`config.mk`:
```
export PLATFORM = asap7
export DESIGN_NAME = dac_spi_multi
export DESIGN_NICKNAME = d
export VERILOG_FILES = /design/src/rtl/dac_pkg.sv /design/src/rtl/dac_spi_multi_if.sv /design/src/rtl/spi_frame_tx.sv /design/src/rtl/dac_spi_multi.sv
export SDC_FILE = /design/constraint.sdc
export NUM_CORES = 1
export LEC_CHECK = 0
export BUFFER_PORTS_ARGS = -buffer_cell BUFx2_ASAP7_75t_R
export CORE_AREA = 1.5 1.5 14.8 15
export CORNER = TC
export DETAILED_ROUTE_END_ITERATION = 10
export DIE_AREA = 0 0 16.3 16.5
export GPL_TIMING_DRIVEN = 0
export PLACE_DENSITY = 0.66
export SLEW_MARGIN = 20
export SYNTH_ARGS = -nofsm -noshare
export SYNTH_HDL_FRONTEND = slang
export SYNTH_SLANG_ARGS = --single-unit
```
`constraint.sdc`:
```
# times in ps, capacitances in fF
create_clock -name i_Clock -period 700 [get_ports i_Clock]
set_clock_uncertainty 15 [all_clocks]
set_input_delay 0 -clock i_Clock [delete_from_list [all_inputs] [get_ports i_Clock]]
set_output_delay 0 -clock i_Clock [all_outputs]
set_load 1 [all_outputs]
```
`src/rtl/dac_pkg.sv`:
```
// Shared types and constants for the multi-channel SPI DAC transmitter.
// Holds the sequencer state encoding and frame-width derivation.
package dac_pkg;

    localparam logic [3:0] CMD_DEFAULT = 4'b0011;

    typedef enum logic [2:0] {
        ST_IDLE,
        ST_LOAD,
        ST_SHIFT,
        ST_GAP,
        ST_NEXT
    } dac_state_e;

    // Frame is {cmd nibble, channel nibble, sample}.
    function automatic int frame_w(input int data_w);
        return 8 + data_w;
    endfunction

    function automatic int clog2(input int value);
        int r;
        r = 0;
        while ((1 << r) < value) r++;
        return r;
    endfunction

endpackage

```
`src/rtl/dac_spi_multi_if.sv`:
```
// Link between the channel sequencer and the single-frame SPI shifter.
// The master starts a frame; the slave drives the pins and flags the final bit.
interface dac_spi_multi_if #(
    parameter int FRAME_W = 24
);
    logic               start;
    logic [FRAME_W-1:0] frame;
    logic               done;
    logic               mosi;
    logic               sck;
    logic               cs;

    modport master (output start, frame, input done, mosi, sck, cs);
    modport slave  (input start, frame, output done, mosi, sck, cs);
endinterface

```
`src/rtl/spi_frame_tx.sv`:
```
// Shifts one FRAME_W-bit word out MSB first as SPI mode 0 with CS framing.
// done is high in the last CS-low cycle, so the caller can change state as CS rises.
module spi_frame_tx
    import dac_pkg::*;
#(
    parameter int FRAME_W = 24,
    parameter int SCK_DIV = 2
) (
    input logic            i_Clock,
    input logic            reset_n,
    dac_spi_multi_if.slave fr
);
    localparam int DIV_W = clog2(SCK_DIV + 1);
    localparam int BIT_W = clog2(FRAME_W + 1);
    localparam logic [DIV_W-1:0] DIV_END = DIV_W'(SCK_DIV - 1);
    localparam logic [BIT_W-1:0] BIT_END = BIT_W'(FRAME_W - 1);

    logic               active_q, active_d;
    logic               cs_q, cs_d;
    logic               sck_q, sck_d;
    logic               mosi_q, mosi_d;
    logic [FRAME_W-1:0] shift_q, shift_d;
    logic [DIV_W-1:0]   div_q, div_d;
    logic [BIT_W-1:0]   bit_q, bit_d;

    always_comb begin
        // NOTE: every _d starts from its _q value so no path can infer a latch.
        active_d = active_q;
        cs_d     = cs_q;
        sck_d    = sck_q;
        mosi_d   = mosi_q;
        shift_d  = shift_q;
        div_d    = div_q;
        bit_d    = bit_q;
        fr.done  = 1'b0;

        if (fr.start) begin
            active_d = 1'b1;
            cs_d     = 1'b0;
            sck_d    = 1'b0;
            shift_d  = fr.frame;
            mosi_d   = fr.frame[FRAME_W-1];
            div_d    = '0;
            bit_d    = '0;
        end else if (active_q) begin
            if (div_q == DIV_END) begin
                div_d = '0;
                sck_d = ~sck_q;
                // Falling SCK edge: advance MOSI, or close the frame after the last bit.
                if (sck_q) begin
                    if (bit_q == BIT_END) begin
                        fr.done  = 1'b1;
                        active_d = 1'b0;
                        cs_d     = 1'b1;
                        sck_d    = 1'b0;
                        mosi_d   = 1'b0;
                    end else begin
                        bit_d   = bit_q + 1'b1;
                        shift_d = shift_q << 1;
                        mosi_d  = shift_q[FRAME_W-2];
                    end
                end
            end else begin
                div_d = div_q + 1'b1;
            end
        end
    end

    always_ff @(posedge i_Clock or negedge reset_n) begin
        if (!reset_n) begin
            active_q <= 1'b0;
            cs_q     <= 1'b1;
            sck_q    <= 1'b0;
            mosi_q   <= 1'b0;
            shift_q  <= '0;
            div_q    <= '0;
            bit_q    <= '0;
        end else begin
            // NOTE: non-blocking so every flop samples pre-edge values.
            active_q <= active_d;
            cs_q     <= cs_d;
            sck_q    <= sck_d;
            mosi_q   <= mosi_d;
            shift_q  <= shift_d;
            div_q    <= div_d;
            bit_q    <= bit_d;
        end
    end

    assign fr.cs   = cs_q;
    assign fr.sck  = sck_q;
    assign fr.mosi = mosi_q;

endmodule

```
`src/rtl/dac_spi_multi.sv`:
```
// Multi-channel SPI DAC transmitter: skid-buffers one sample vector and sends
// one framed write per channel, channel 0 first, with a CS gap between frames.
module dac_spi_multi
    import dac_pkg::*;
#(
    parameter int         NUM_CH  = 2,
    parameter int         DATA_W  = 16,
    parameter logic [3:0] CMD     = CMD_DEFAULT,
    parameter int         SCK_DIV = 2,
    parameter int         CS_GAP  = 4
) (
    input  logic                     i_Clock,
    input  logic                     reset_n,
    input  logic [NUM_CH*DATA_W-1:0] i_Sample,
    input  logic                     i_Sample_Valid,
    output logic                     o_Sample_Ready,
    output logic                     o_DAC_MOSI,
    output logic                     o_DAC_SCK,
    output logic                     o_DAC_CS,
    output logic                     o_Busy,
    output logic                     o_Vector_Done
);
    localparam int FRAME_W = frame_w(DATA_W);
    localparam int VEC_W   = NUM_CH * DATA_W;
    localparam int GAP_W   = clog2(CS_GAP + 1);
    localparam logic [3:0]       LAST_CH = 4'(NUM_CH - 1);
    localparam logic [GAP_W-1:0] GAP_END = GAP_W'(CS_GAP - 1);

    dac_state_e       state_q, state_d;
    logic [VEC_W-1:0] buf_q, buf_d;
    logic [VEC_W-1:0] vec_q, vec_d;
    logic             buf_full_q, buf_full_d;
    logic             ready_q, ready_d;
    logic [3:0]       ch_q, ch_d;
    logic [GAP_W-1:0] gap_q, gap_d;
    logic             buf_free;
    logic             vec_done;
    logic             handshake;

    dac_spi_multi_if #(.FRAME_W(FRAME_W)) frame_if ();

    spi_frame_tx #(
        .FRAME_W(FRAME_W),
        .SCK_DIV(SCK_DIV)
    ) u_tx (
        .i_Clock(i_Clock),
        .reset_n(reset_n),
        .fr     (frame_if)
    );

    function automatic logic [FRAME_W-1:0] make_frame(input logic [VEC_W-1:0] vec,
                                                      input logic [3:0]       idx);
        return {CMD, idx, vec[int'(idx)*DATA_W +: DATA_W]};
    endfunction

    always_comb begin
        state_d        = state_q;
        buf_d          = buf_q;
        buf_full_d     = buf_full_q;
        vec_d          = vec_q;
        ch_d           = ch_q;
        gap_d          = gap_q;
        buf_free       = 1'b0;
        vec_done       = 1'b0;
        frame_if.start = 1'b0;
        frame_if.frame = '0;
        handshake      = i_Sample_Valid && ready_q;

        case (state_q)
            ST_IDLE: if (buf_full_q) state_d = ST_LOAD;
            ST_LOAD: begin
                vec_d          = buf_q;
                ch_d           = '0;
                buf_free       = 1'b1;
                frame_if.start = 1'b1;
                frame_if.frame = make_frame(buf_q, 4'd0);
                state_d        = ST_SHIFT;
            end
            ST_SHIFT: begin
                if (frame_if.done) begin
                    gap_d   = '0;
                    state_d = ST_GAP;
                end
            end
            ST_GAP: begin
                if (gap_q == GAP_END) state_d = ST_NEXT;
                else gap_d = gap_q + 1'b1;
            end
            ST_NEXT: begin
                if (ch_q < LAST_CH) begin
                    ch_d           = ch_q + 4'd1;
                    frame_if.start = 1'b1;
                    frame_if.frame = make_frame(vec_q, ch_q + 4'd1);
                    state_d        = ST_SHIFT;
                end else begin
                    vec_done = 1'b1;
                    state_d  = buf_full_q ? ST_LOAD : ST_IDLE;
                end
            end
            default: state_d = ST_IDLE;
        endcase

        // A capture in the freeing cycle wins, keeping the buffer full.
        if (handshake) begin
            buf_d      = i_Sample;
            buf_full_d = 1'b1;
        end else if (buf_free) begin
            buf_full_d = 1'b0;
        end
        ready_d = !buf_full_d;
    end

    always_ff @(posedge i_Clock or negedge reset_n) begin
        if (!reset_n) begin
            state_q    <= ST_IDLE;
            buf_full_q <= 1'b0;
            ready_q    <= 1'b1;
            ch_q       <= '0;
            gap_q      <= '0;
        end else begin
            state_q    <= state_d;
            buf_full_q <= buf_full_d;
            ready_q    <= ready_d;
            ch_q       <= ch_d;
            gap_q      <= gap_d;
        end
    end

    // NOTE: sample storage has no reset; buf_full_q and the FSM gate every use of it.
    always_ff @(posedge i_Clock) begin
        buf_q <= buf_d;
        vec_q <= vec_d;
    end

    assign o_Sample_Ready = ready_q;
    assign o_Busy         = (state_q != ST_IDLE);
    assign o_Vector_Done  = vec_done;
    assign o_DAC_MOSI     = frame_if.mosi;
    assign o_DAC_SCK      = frame_if.sck;
    assign o_DAC_CS       = frame_if.cs;

endmodule

```
==> impl_metrics.env, run 1 <==
export IMPL_dieArea_um2=269
export IMPL_grt_pass1_vias=4668
export IMPL_utilization_pct=52.5
export IMPL_cts_buffers=9
export IMPL_grt_max_degree=45
export IMPL_slew_violations=0
export IMPL_num_io_pins=41
export IMPL_ys_ff_latch=110
export IMPL_slowest_stage="DFFASRHQNx1"
export IMPL_start_util_pct=39.2
export IMPL_yosys_cell_types_count=33
export IMPL_grt_ovfl_total=0
export IMPL_routedWlPerCell_um=1.73
export IMPL_clkLatencyLatePin_ps=69
export IMPL_htreeDepth=3
export IMPL_drc=0
export IMPL_syn_area_per_cell_um2=0.152
export IMPL_cp_arrival_ps=373
export IMPL_power_frac_comb_pct=18.8
export IMPL_grt_use_total_pct=6.38
export IMPL_use_m4_pct=1.30
export IMPL_die_w_um=16.3
export IMPL_relSlewSlack_pct=38.5
export IMPL_critPathKind="flip-flop to flip-flop"
export IMPL_netlist_area_leader_share_pct=27.1
export IMPL_clkPwrFrac_pct=28.3
export IMPL_fin_tns_setup_ps=0
export IMPL_swShare_pct=28.2
export IMPL_place_area_um2=76.7
export IMPL_critical_path_max_fanout=10
export IMPL_r2r_cells=6
export IMPL_grt_setup_unrepaired="false"
export IMPL_cts_root_buf="BUFx4"
export IMPL_port_buffers=40
export IMPL_synth_comb_area_leader="compound AO/OA/AOI/OAI gates"
export IMPL_dp_cells=637
export IMPL_syn_cell_area_um2=68.9
export IMPL_fmax_mhz=2960
export IMPL_setup_ws_ps=363
export IMPL_vias=5041
export IMPL_wl_um=1430
export IMPL_routed_via_density=6.10
export IMPL_fillers=780
export IMPL_synth_area_leader_cell="DFFHQNx1"
export IMPL_holdBufCountCts=132
export IMPL_path_clk_slew_ps=34
export IMPL_cts_tree="built"
export IMPL_power_mw=0.403
export IMPL_clock_path_buffers=2
export IMPL_drtPass1Iterations=4
export IMPL_grt_pass1_wl_um=2210
export IMPL_synthAdderAreaFrac_pct=0
export IMPL_synth_simple_area_share_pct=18.7
export IMPL_cp_cell_sequence="OR3x1, OR3x1, AO221x2, BUFx6f, OA211x2, AOI21x1"
export IMPL_dp_slack_ps=369
export IMPL_drive_gt1_share_pct=49.4
export IMPL_finalWeightedCongestion=0.536
export IMPL_globalRoutem2Util_pct=14.0
export IMPL_status="completed"
export IMPL_die_h_um=16.5
export IMPL_gr_usage_m3_pct=13.4
export IMPL_design_area_um2=92.2
export IMPL_seqPwrFrac_pct=52.9
export IMPL_internal_power_mw=0.290
export IMPL_drt_initial_drc_count=101
export IMPL_period_needed_ps=337
export IMPL_synth_xor_area_share_pct=0.698
export IMPL_critPathCaptureType="flip-flop"
export IMPL_n_antenna_cell=0
export IMPL_setup_violations=0
export IMPL_cts_sinks=110
export IMPL_hold_class="input pin to async pin"
export IMPL_ys_seq_area_share_pct=52.4
export IMPL_cp_start_kind="flip-flop"
export IMPL_synth_compound_area_share_pct=24.0
export IMPL_whs_ps=12.6
export IMPL_cp_required_ps=735
export IMPL_core_region_area_um2=176
export IMPL_cts_resized=0
export IMPL_tightest_slew_ps=197
export IMPL_final_cell_mix="234 x BUFx2, 64 x DFFHQNx1, 57 x AND2x2"
export IMPL_ant_nets=0
export IMPL_dpl_hpwl_um=918
export IMPL_power_switching_mw=0.114
export IMPL_grt_busiest_layer="M2"
export IMPL_finalNonFillerCells=827
export IMPL_finalHoldViolations=0
export IMPL_cap_violations=0
export IMPL_p_leak_nw=83.4
export IMPL_cts_setup_buffers=0
export IMPL_yosys_warnings=1
export IMPL_powerDensity_nw_per_um2=4370
export IMPL_worst_path_most_repeated_cell="OR3x1"
export IMPL_critPathMaxStageDelay_ps=84
export IMPL_synthTopCellsByArea="DFFHQNx1 27%, DFFASRHQNx1 25%, AOI21x1 8.1%"
export IMPL_area_delta_synth_final_pct=33.8
export IMPL_synthCells=454
export IMPL_nNetsFinal=759
export IMPL_rows=49
export IMPL_layout_commonest_cell="BUFx2"
export IMPL_peakVddDrop_uv=1470
export IMPL_period_share_pct=48.2
-- worst max-delay path: cells and delay by family, from the launching register on --
family,cells,cell delay (ps)
and+or+nand+nor,2,89
buffers and inverters,1,26
AOI/OAI and AO/OA,3,102
DFF,1,84
-- flip-flops by register name (all words and copies together), names as in the netlist --
| name | count |
|---|---|
| u_tx.fr.cs | 1 |
| u_tx.fr.sck | 1 |
| o_Sample_Ready | 1 |
| gap_q | 3 |
| u_tx.div_q | 2 |
| u_tx.active_q | 1 |
| buf_full_q | 1 |
| u_tx.bit_q | 5 |
| buf_q | 32 |
| state_q | 3 |
| u_tx.shift_q | 23 |
| vec_q | 32 |
| ch_q | 4 |
| u_tx.fr.mosi | 1 |
-- per-layer routing --
layer / wire length, um / part of all wire (%) / vias to the layer above
M1: - / - / 2043
M2: 537 / 37 / 2744
M3: 757 / 53 / 213
M4: 91 / 6.3 / 39
M5: 47 / 3.3 / 2
M6: 0 / 0 / 0
M7: 0 / 0 / -
-- final cells by class --
| type | count | area, um2 | area share (%) |
|---|---|---|---|
| repair buffers | 214 | 15.6 | 16.9 |
| flip-flops and latches | 110 | 36.1 | 39.1 |
| well taps | 98 | 2.86 | 3.10 |
| inverters | 21 | 0.919 | 0.996 |
| multi-input cells | 297 | 29.9 | 32.4 |
| tie cells | 46 | 2.01 | 2.18 |
| plain buffers | 25 | 1.98 | 2.15 |
| clock inverters | 6 | 1.53 | 1.66 |
| clock buffers | 10 | 1.36 | 1.47 |
-- cell usage after synthesis (all sizes together) --
cell and instances:
OAI21 4, NOR3 1, DFFASRHQN 46, NAND3 1
OR4 3, AOI21 48, TIEHI 1, AND3 14
OA211 21, XOR2 2, INV 21, AO221 2
NOR2 38, AOI22 1, AND2 58, DFFHQN 64
NAND2 17, OR3 8, OR2 2, AO32 2
BUF 25, AO22 1, OA21 3, AO21 52
OA22 16, AND4 2, XNOR2 1
-- power groups by stage --
stage	Clock, mW	Combinational [mW]	Sequential (mW)
floorplan	0	0.0340	0.216
global placement	0	0.0405	0.220
detailed placement	0	0.0411	0.220
CTS	0.115	0.0704	0.213
global route	0.121	0.0794	0.215
finish	0.114	0.0758	0.213
-- path summary, 6_finish.rpt --
kind	from	end	slack, ps
setup / recovery	u_tx.bit_q[0]	u_tx.shift_q[13]	363
max in group asynchronous	reset_n	u_tx.shift_q[3]	562
min in group i_Clock	i_Sample[13]	buf_q[13]	16
hold / removal	reset_n	u_tx.fr.cs	13
setup reg to reg	u_tx.bit_q[0]	u_tx.shift_q[13]	363
hold reg to reg	vec_q[30]	vec_q[30]	35
-- kinds of logic (layout without fill, tap and decap cells) --
logic type / Yosys count / in the layout
AOI/OAI and AO/OA: 150 / 150
other: 1 / 46
and+or+nand+nor: 144 / 144
DFF: 110 / 110
xor gates and xnor gates: 3 / 3
buffers and inverters: 46 / 276
No activity file was read; power rests on OpenSTA's default activity.
==> inputs of run 2 (changes only) <==
Settings changed: PLACE_DENSITY 0.66 to 0.68.
Clock period 700 ps to 290 ps, I/O delays scaled along.
==> impl_metrics.env, run 2 (same netlist as run 1, synthesis figures left out) <==
export IMPL_grt_ovfl_total=0
export IMPL_wl_um=1510
export IMPL_cp_start_kind="flip-flop"
export IMPL_cp_cell_sequence="OR3x1, OR3x2, AO221x2, BUFx6f, OA211x2, AOI21x1"
export IMPL_whs_ps=3.12
export IMPL_critPathMaxStageDelay_ps=68
export IMPL_status="complete, but fails checks"
export IMPL_dpl_hpwl_um=940
export IMPL_port_buffers=40
export IMPL_cts_root_buf="BUFx4"
export IMPL_hold_class="input pin to flip-flop"
export IMPL_cts_buffers=9
export IMPL_nNetsFinal=774
export IMPL_r2r_slack_ps=-7
export IMPL_die_w_um=16.3
export IMPL_ant_nets=0
export IMPL_p_leak_nw=89.9
export IMPL_dp_cells=637
export IMPL_die_h_um=16.5
export IMPL_finalWeightedCongestion=0.549
export IMPL_r2r_cells=6
export IMPL_cap_violations=0
export IMPL_relSlewSlack_pct=35.4
export IMPL_powerDensity_nw_per_um2=10300
export IMPL_grt_pass1_wl_um=2360
export IMPL_period_share_pct=102
export IMPL_area_delta_synth_final_pct=36.3
export IMPL_fmax_mhz=3370
export IMPL_cts_tree="built"
export IMPL_place_area_um2=76.7
export IMPL_final_cell_mix="224 x BUFx2, 64 x DFFHQNx1, 55 x AND2x2"
export IMPL_utilization_pct=53.4
export IMPL_tightest_slew_ps=207
export IMPL_reg2reg_to="u_tx.shift_q[8]"
export IMPL_grt_use_total_pct=6.76
export IMPL_finalHoldViolations=0
export IMPL_drtPass1Iterations=4
export IMPL_crit_start="u_tx.bit_q[2]"
export IMPL_violations="setup timing"
export IMPL_clkLatencyLatePin_ps=69
export IMPL_slowest_stage="DFFASRHQNx1"
export IMPL_dp_slack_ps=-46.8
export IMPL_clock_path_buffers=2
export IMPL_reg2reg_from="u_tx.bit_q[2]"
export IMPL_peakVddDrop_uv=3450
export IMPL_finalNonFillerCells=842
export IMPL_critical_path_max_fanout=10
export IMPL_setup_ws_ps=-6.79
export IMPL_fillers=836
export IMPL_drive_gt1_share_pct=51.7
export IMPL_cp_arrival_ps=332
export IMPL_num_io_pins=41
export IMPL_reg_top3="buf_q: 32 flops, vec_q: 32 flops, u_tx.shift_q: 23 flops"
export IMPL_cts_sinks=110
export IMPL_period_needed_ps=297
export IMPL_slew_violations=0
export IMPL_core_region_area_um2=176
export IMPL_dieArea_um2=269
export IMPL_grt_setup_unrepaired="true"
export IMPL_start_util_pct=39.2
export IMPL_routedWlPerCell_um=1.80
export IMPL_path_clk_slew_ps=34
export IMPL_drt_initial_drc_count=66
export IMPL_grt_max_degree=46
export IMPL_routed_via_density=6.20
export IMPL_htreeDepth=3
export IMPL_critPathCaptureType="flip-flop"
export IMPL_vias=5224
export IMPL_grt_pass1_vias=4887
export IMPL_fin_tns_setup_ps=-57.3
export IMPL_setup_violations=15
export IMPL_layout_commonest_cell="BUFx2"
export IMPL_n_antenna_cell=0
export IMPL_rows=49
export IMPL_design_area_um2=93.9
export IMPL_drc=0
export IMPL_critPathTopFamily="compound AO/OA/AOI/OAI gates"
export IMPL_crit_buf_inv=1
export IMPL_cp_required_ps=325
export IMPL_path_depth=6
export IMPL_critPathKind="flip-flop to flip-flop"
export IMPL_power_mw=0.969
export IMPL_timing_critical_path_to="u_tx.shift_q[8]"
[run 2: cell count changes in the layout (fill, tap and decap cells not counted), moves of 3 or more]
cell / before / now
BUFx3: 3 / 20
BUFx2: 234 / 224
BUFx6f: 1 / 9
INVx1: 21 / 18
INVx2: 0 / 3
INVx5: 0 / 3
[run 2: final cells by class]
type,instances,area [um2],share of cell area (%)
Sequential cell,110,36.1,38.4
Multi-Input combinational cell,297,30.3,32.3
Timing Repair Buffer,230,17.2,18.4
Tap cell,98,2.86,3.04
Buffer,24,2.26,2.41
Tie cell,46,2.01,2.14
Clock buffer,10,1.36,1.44
Inverter,21,0.962,1.02
Clock inverter,6,0.816,0.869
[run 2: worst min path at each step]
stage / startpoint / slack [ps] / to / cells past startpoint
final: i_Sample[31] / 3 / buf_q[31] / 6
after global routing: i_Sample[31] / 0.5 / buf_q[31] / 6
after CTS: i_Sample[15] / -20 / buf_q[15] / 5
after detailed placement: i_Sample[29] / 10 / buf_q[29] / 2
after global placement: i_Sample[30] / 10 / buf_q[30] / 2
after floorplan: reset_n / -42 / o_Sample_Ready / 0
[run 2: worst min-delay path, delay by kind of cell]
| family | cells | cell delay, ps |
|---|---|---|
| buf+inv | 5 | 84 |
| compound gates | 1 | 20 |
[run 2: power breakdown]
group	internal (mW)	switching (mW)	leakage (nW)
clock network	0.104	0.165	2.55
logic	0.119	0.0659	65.3
registers	0.473	0.0418	22.0
total	0.696	0.273	89.9
[run 2: repair_timing]
action,4_1_cts,5_1_grt
endpoints found under the hold margin,80,19
setup buffers,13,5
gates resized for setup,13,11
pin swaps,3,2
gates cloned,0,2
endpoints found under the setup margin,54,18
hold buffers,135,35
[run 2: routing by layer]
layer,routed length (um),track usage [%]
M2,563,14.6
M3,808,14.5
M4,96,1.43
M5,46,2.26
M6,0,0
M7,0,0
==> inputs of run 3 (changes only) <==
--- a/config.mk
+++ b/config.mk
@@ -6,9 +6,10 @@
 export NUM_CORES = 1
 export LEC_CHECK = 0
+export ABC_AREA = 1
 export BUFFER_PORTS_ARGS = -buffer_cell BUFx2_ASAP7_75t_R
-export CORE_AREA = 1.5 1.5 14.8 15
+export CORE_AREA = 1.5 1.5 15.4 15.6
 export CORNER = TC
 export DETAILED_ROUTE_END_ITERATION = 10
-export DIE_AREA = 0 0 16.3 16.5
+export DIE_AREA = 0 0 16.9 17.1
 export GPL_TIMING_DRIVEN = 0
 export PLACE_DENSITY = 0.68
==> constraint.sdc (replaced) <==
# times in ps, capacitances in fF
create_clock -name i_Clock -period 290 [get_ports i_Clock]
set_clock_uncertainty 15 [all_clocks]
set_input_delay 87 -clock i_Clock [delete_from_list [all_inputs] [get_ports i_Clock]]
set_output_delay 87 -clock i_Clock [all_outputs]
set_load 1 [all_outputs]
==> impl_metrics.env, run 3 <==
export IMPL_holdBufCountCts=0
export IMPL_relSlewSlack_pct=32.9
export IMPL_period_share_pct=113
export IMPL_period_needed_ps=327
export IMPL_ys_seq_area_share_pct=48.1
export IMPL_grt_max_degree=47
export IMPL_nNetsFinal=728
export IMPL_whs_ps=19.0
export IMPL_start_util_pct=39.3
export IMPL_core_region_area_um2=191
export IMPL_port_buffers=40
export IMPL_fmax_mhz=3060
export IMPL_critPathKind="flip-flop to primary output"
export IMPL_synth_top_cells_by_count="76 x INVx1, 73 x NOR2x1, 64 x DFFHQNx1"
export IMPL_hold_class="input pin to flip-flop"
export IMPL_clock_path_buffers=2
export IMPL_wl_m2_um=528
export IMPL_utilization_pct=50.1
export IMPL_synth_area_leader_cell="DFFHQNx1"
export IMPL_async_flop_share_pct=41.8
export IMPL_fin_tns_setup_ps=-218
export IMPL_cts_root_buf="BUFx4"
export IMPL_grt_setup_unrepaired="true"
export IMPL_wl_m3_um=736
export IMPL_slew_violations=0
export IMPL_finalWeightedCongestion=0.510
export IMPL_die_h_um=17.1
export IMPL_die_w_um=16.9
export IMPL_cp_required_ps=188
export IMPL_status="complete, but fails checks"
export IMPL_m4_length_um=79
export IMPL_routed_via_density=6.08
export IMPL_ys_ff_latch=110
export IMPL_grt_pass1_wl_um=2250
export IMPL_clkLatencyLatePin_ps=70
export IMPL_tightest_slew_ps=215
export IMPL_layout_commonest_cell="INVx1"
export IMPL_setup_violations=30
export IMPL_critical_path_max_fanout=2
export IMPL_power_mw=2.91
export IMPL_wl_um=1380
export IMPL_reg_top3="buf_q: 32 flops, vec_q: 32 flops, u_tx.shift_q: 23 flops"
export IMPL_finalHoldViolations=0
export IMPL_synthCells=541
export IMPL_critPathCaptureType="primary output"
export IMPL_dp_slack_ps=-38.3
export IMPL_dp_cells=728
export IMPL_top_layer="M5"
export IMPL_p_leak_nw=75.3
export IMPL_grt_use_total_pct=5.89
export IMPL_setup_ws_ps=-37.3
export IMPL_final_cell_mix="75 x INVx1, 64 x DFFHQNx1, 59 x AO21x1"
export IMPL_cp_arrival_ps=225
export IMPL_drtPass1Iterations=4
export IMPL_n_antenna_cell=0
export IMPL_path_clk_slew_ps=35
export IMPL_grt_pass1_vias=4675
export IMPL_drc=0
export IMPL_design_area_um2=95.8
export IMPL_yosys_warnings=1
export IMPL_synth_flop_cell="DFFHQNx1"
export IMPL_num_io_pins=41
export IMPL_synthTopCellsByArea="DFFHQNx1 25%, DFFASRHQNx1 23%, NOR2x1 8.5%"
export IMPL_rows=51
export IMPL_cap_violations=0
export IMPL_cts_buffers=9
export IMPL_dpl_hpwl_um=981
export IMPL_vias=4862
export IMPL_routedWlPerCell_um=1.73
export IMPL_cp_start_kind="flip-flop"
export IMPL_place_area_um2=83.1
export IMPL_syn_cell_area_um2=75.1
export IMPL_cts_sinks=110
export IMPL_area_delta_synth_final_pct=27.6
export IMPL_netlist_area_leader_share_pct=24.9
export IMPL_ant_nets=0
export IMPL_grt_ovfl_total=0
export IMPL_violations="setup timing"
export IMPL_yosys_cell_types_count=28
export IMPL_finalNonFillerCells=800
export IMPL_dieArea_um2=289
export IMPL_drt_initial_drc_count=81
export IMPL_synth_most_common_cell="INVx1"
export IMPL_htreeDepth=3
export IMPL_peakVddDrop_uv=7760
export IMPL_cts_tree="built"
export IMPL_drive_gt1_share_pct=27.1
export IMPL_syn_area_per_cell_um2=0.139
export IMPL_powerDensity_nw_per_um2=30400
-- run 3: final cells by class --
type                    instances  area (um2)
clock inverters                 5        1.60
multi-input cells             323        34.4
tie cells                      46        2.01
inverters                      79        3.57
clock buffers                  11        1.79
repair buffers                 97        9.77
flip-flops and latches        110        36.1
well taps                     102        2.97
plain buffers                  27        3.65
fillers                       896        95.3
-- run 3: worst max-delay path: stages, from the launching register on --
cell         delay, ps
DFFASRHQNx1         70
NAND2x1             30
NOR2x2              17
NOR2x1              16
BUFx3               21
-- run 3: repair_timing --
action | in CTS | in global routing
endpoints found under the hold margin | 0 | 0
setup buffers | 42 | 13
cloned | 1 | 3
pin swaps | 16 | 15
resized for setup | 58 | 37
setup endpoints to repair | 50 | 65
-- run 3: kinds of logic (layout without fill, tap and decap cells) --
kind of cell	after synthesis	count (layout)	synth area share, %
DFF	110	110	48.1
other	1	46	0.0583
AOI/OAI and AO/OA	165	165	23.7
and+or+nand+nor	158	158	20.0
buffers and inverters	107	219	8.17
-- run 3: per-layer routing --
metal	vias to the layer above	global-route usage, %
M1	1986	-
M2	2669	13.1
M3	162	12.2
M4	45	1.52
M5	0	1.74
M6	0	0
M7	-	0
-- run 3: final timing paths --
| kind | depth (start not counted) | startpoint | slack (ps) | endpoint |
|---|---|---|---|---|
| setup / recovery | 4 | ch_q[1] | -37 | o_Vector_Done |
| hold / removal | 2 | i_Sample[5] | 19 | buf_q[5] |
| setup reg to reg | 11 | state_q[1] | -11 | u_tx.shift_q[2] |
| hold reg to reg | 1 | buf_q[17] | 33 | vec_q[17] |
| max in group asynchronous | 1 | reset_n | 125 | o_Sample_Ready |
| min in group asynchronous | 1 | reset_n | 34 | ch_q[2] |
-- run 3: report_power, final --
part | total [mW] | internal [mW] | switching (mW) | leakage, nW
sequential | 0.915 | 0.792 | 0.123 | 22.5
combinational | 1.69 | 0.811 | 0.884 | 49.5
clock | 0.304 | 0.138 | 0.166 | 3.22
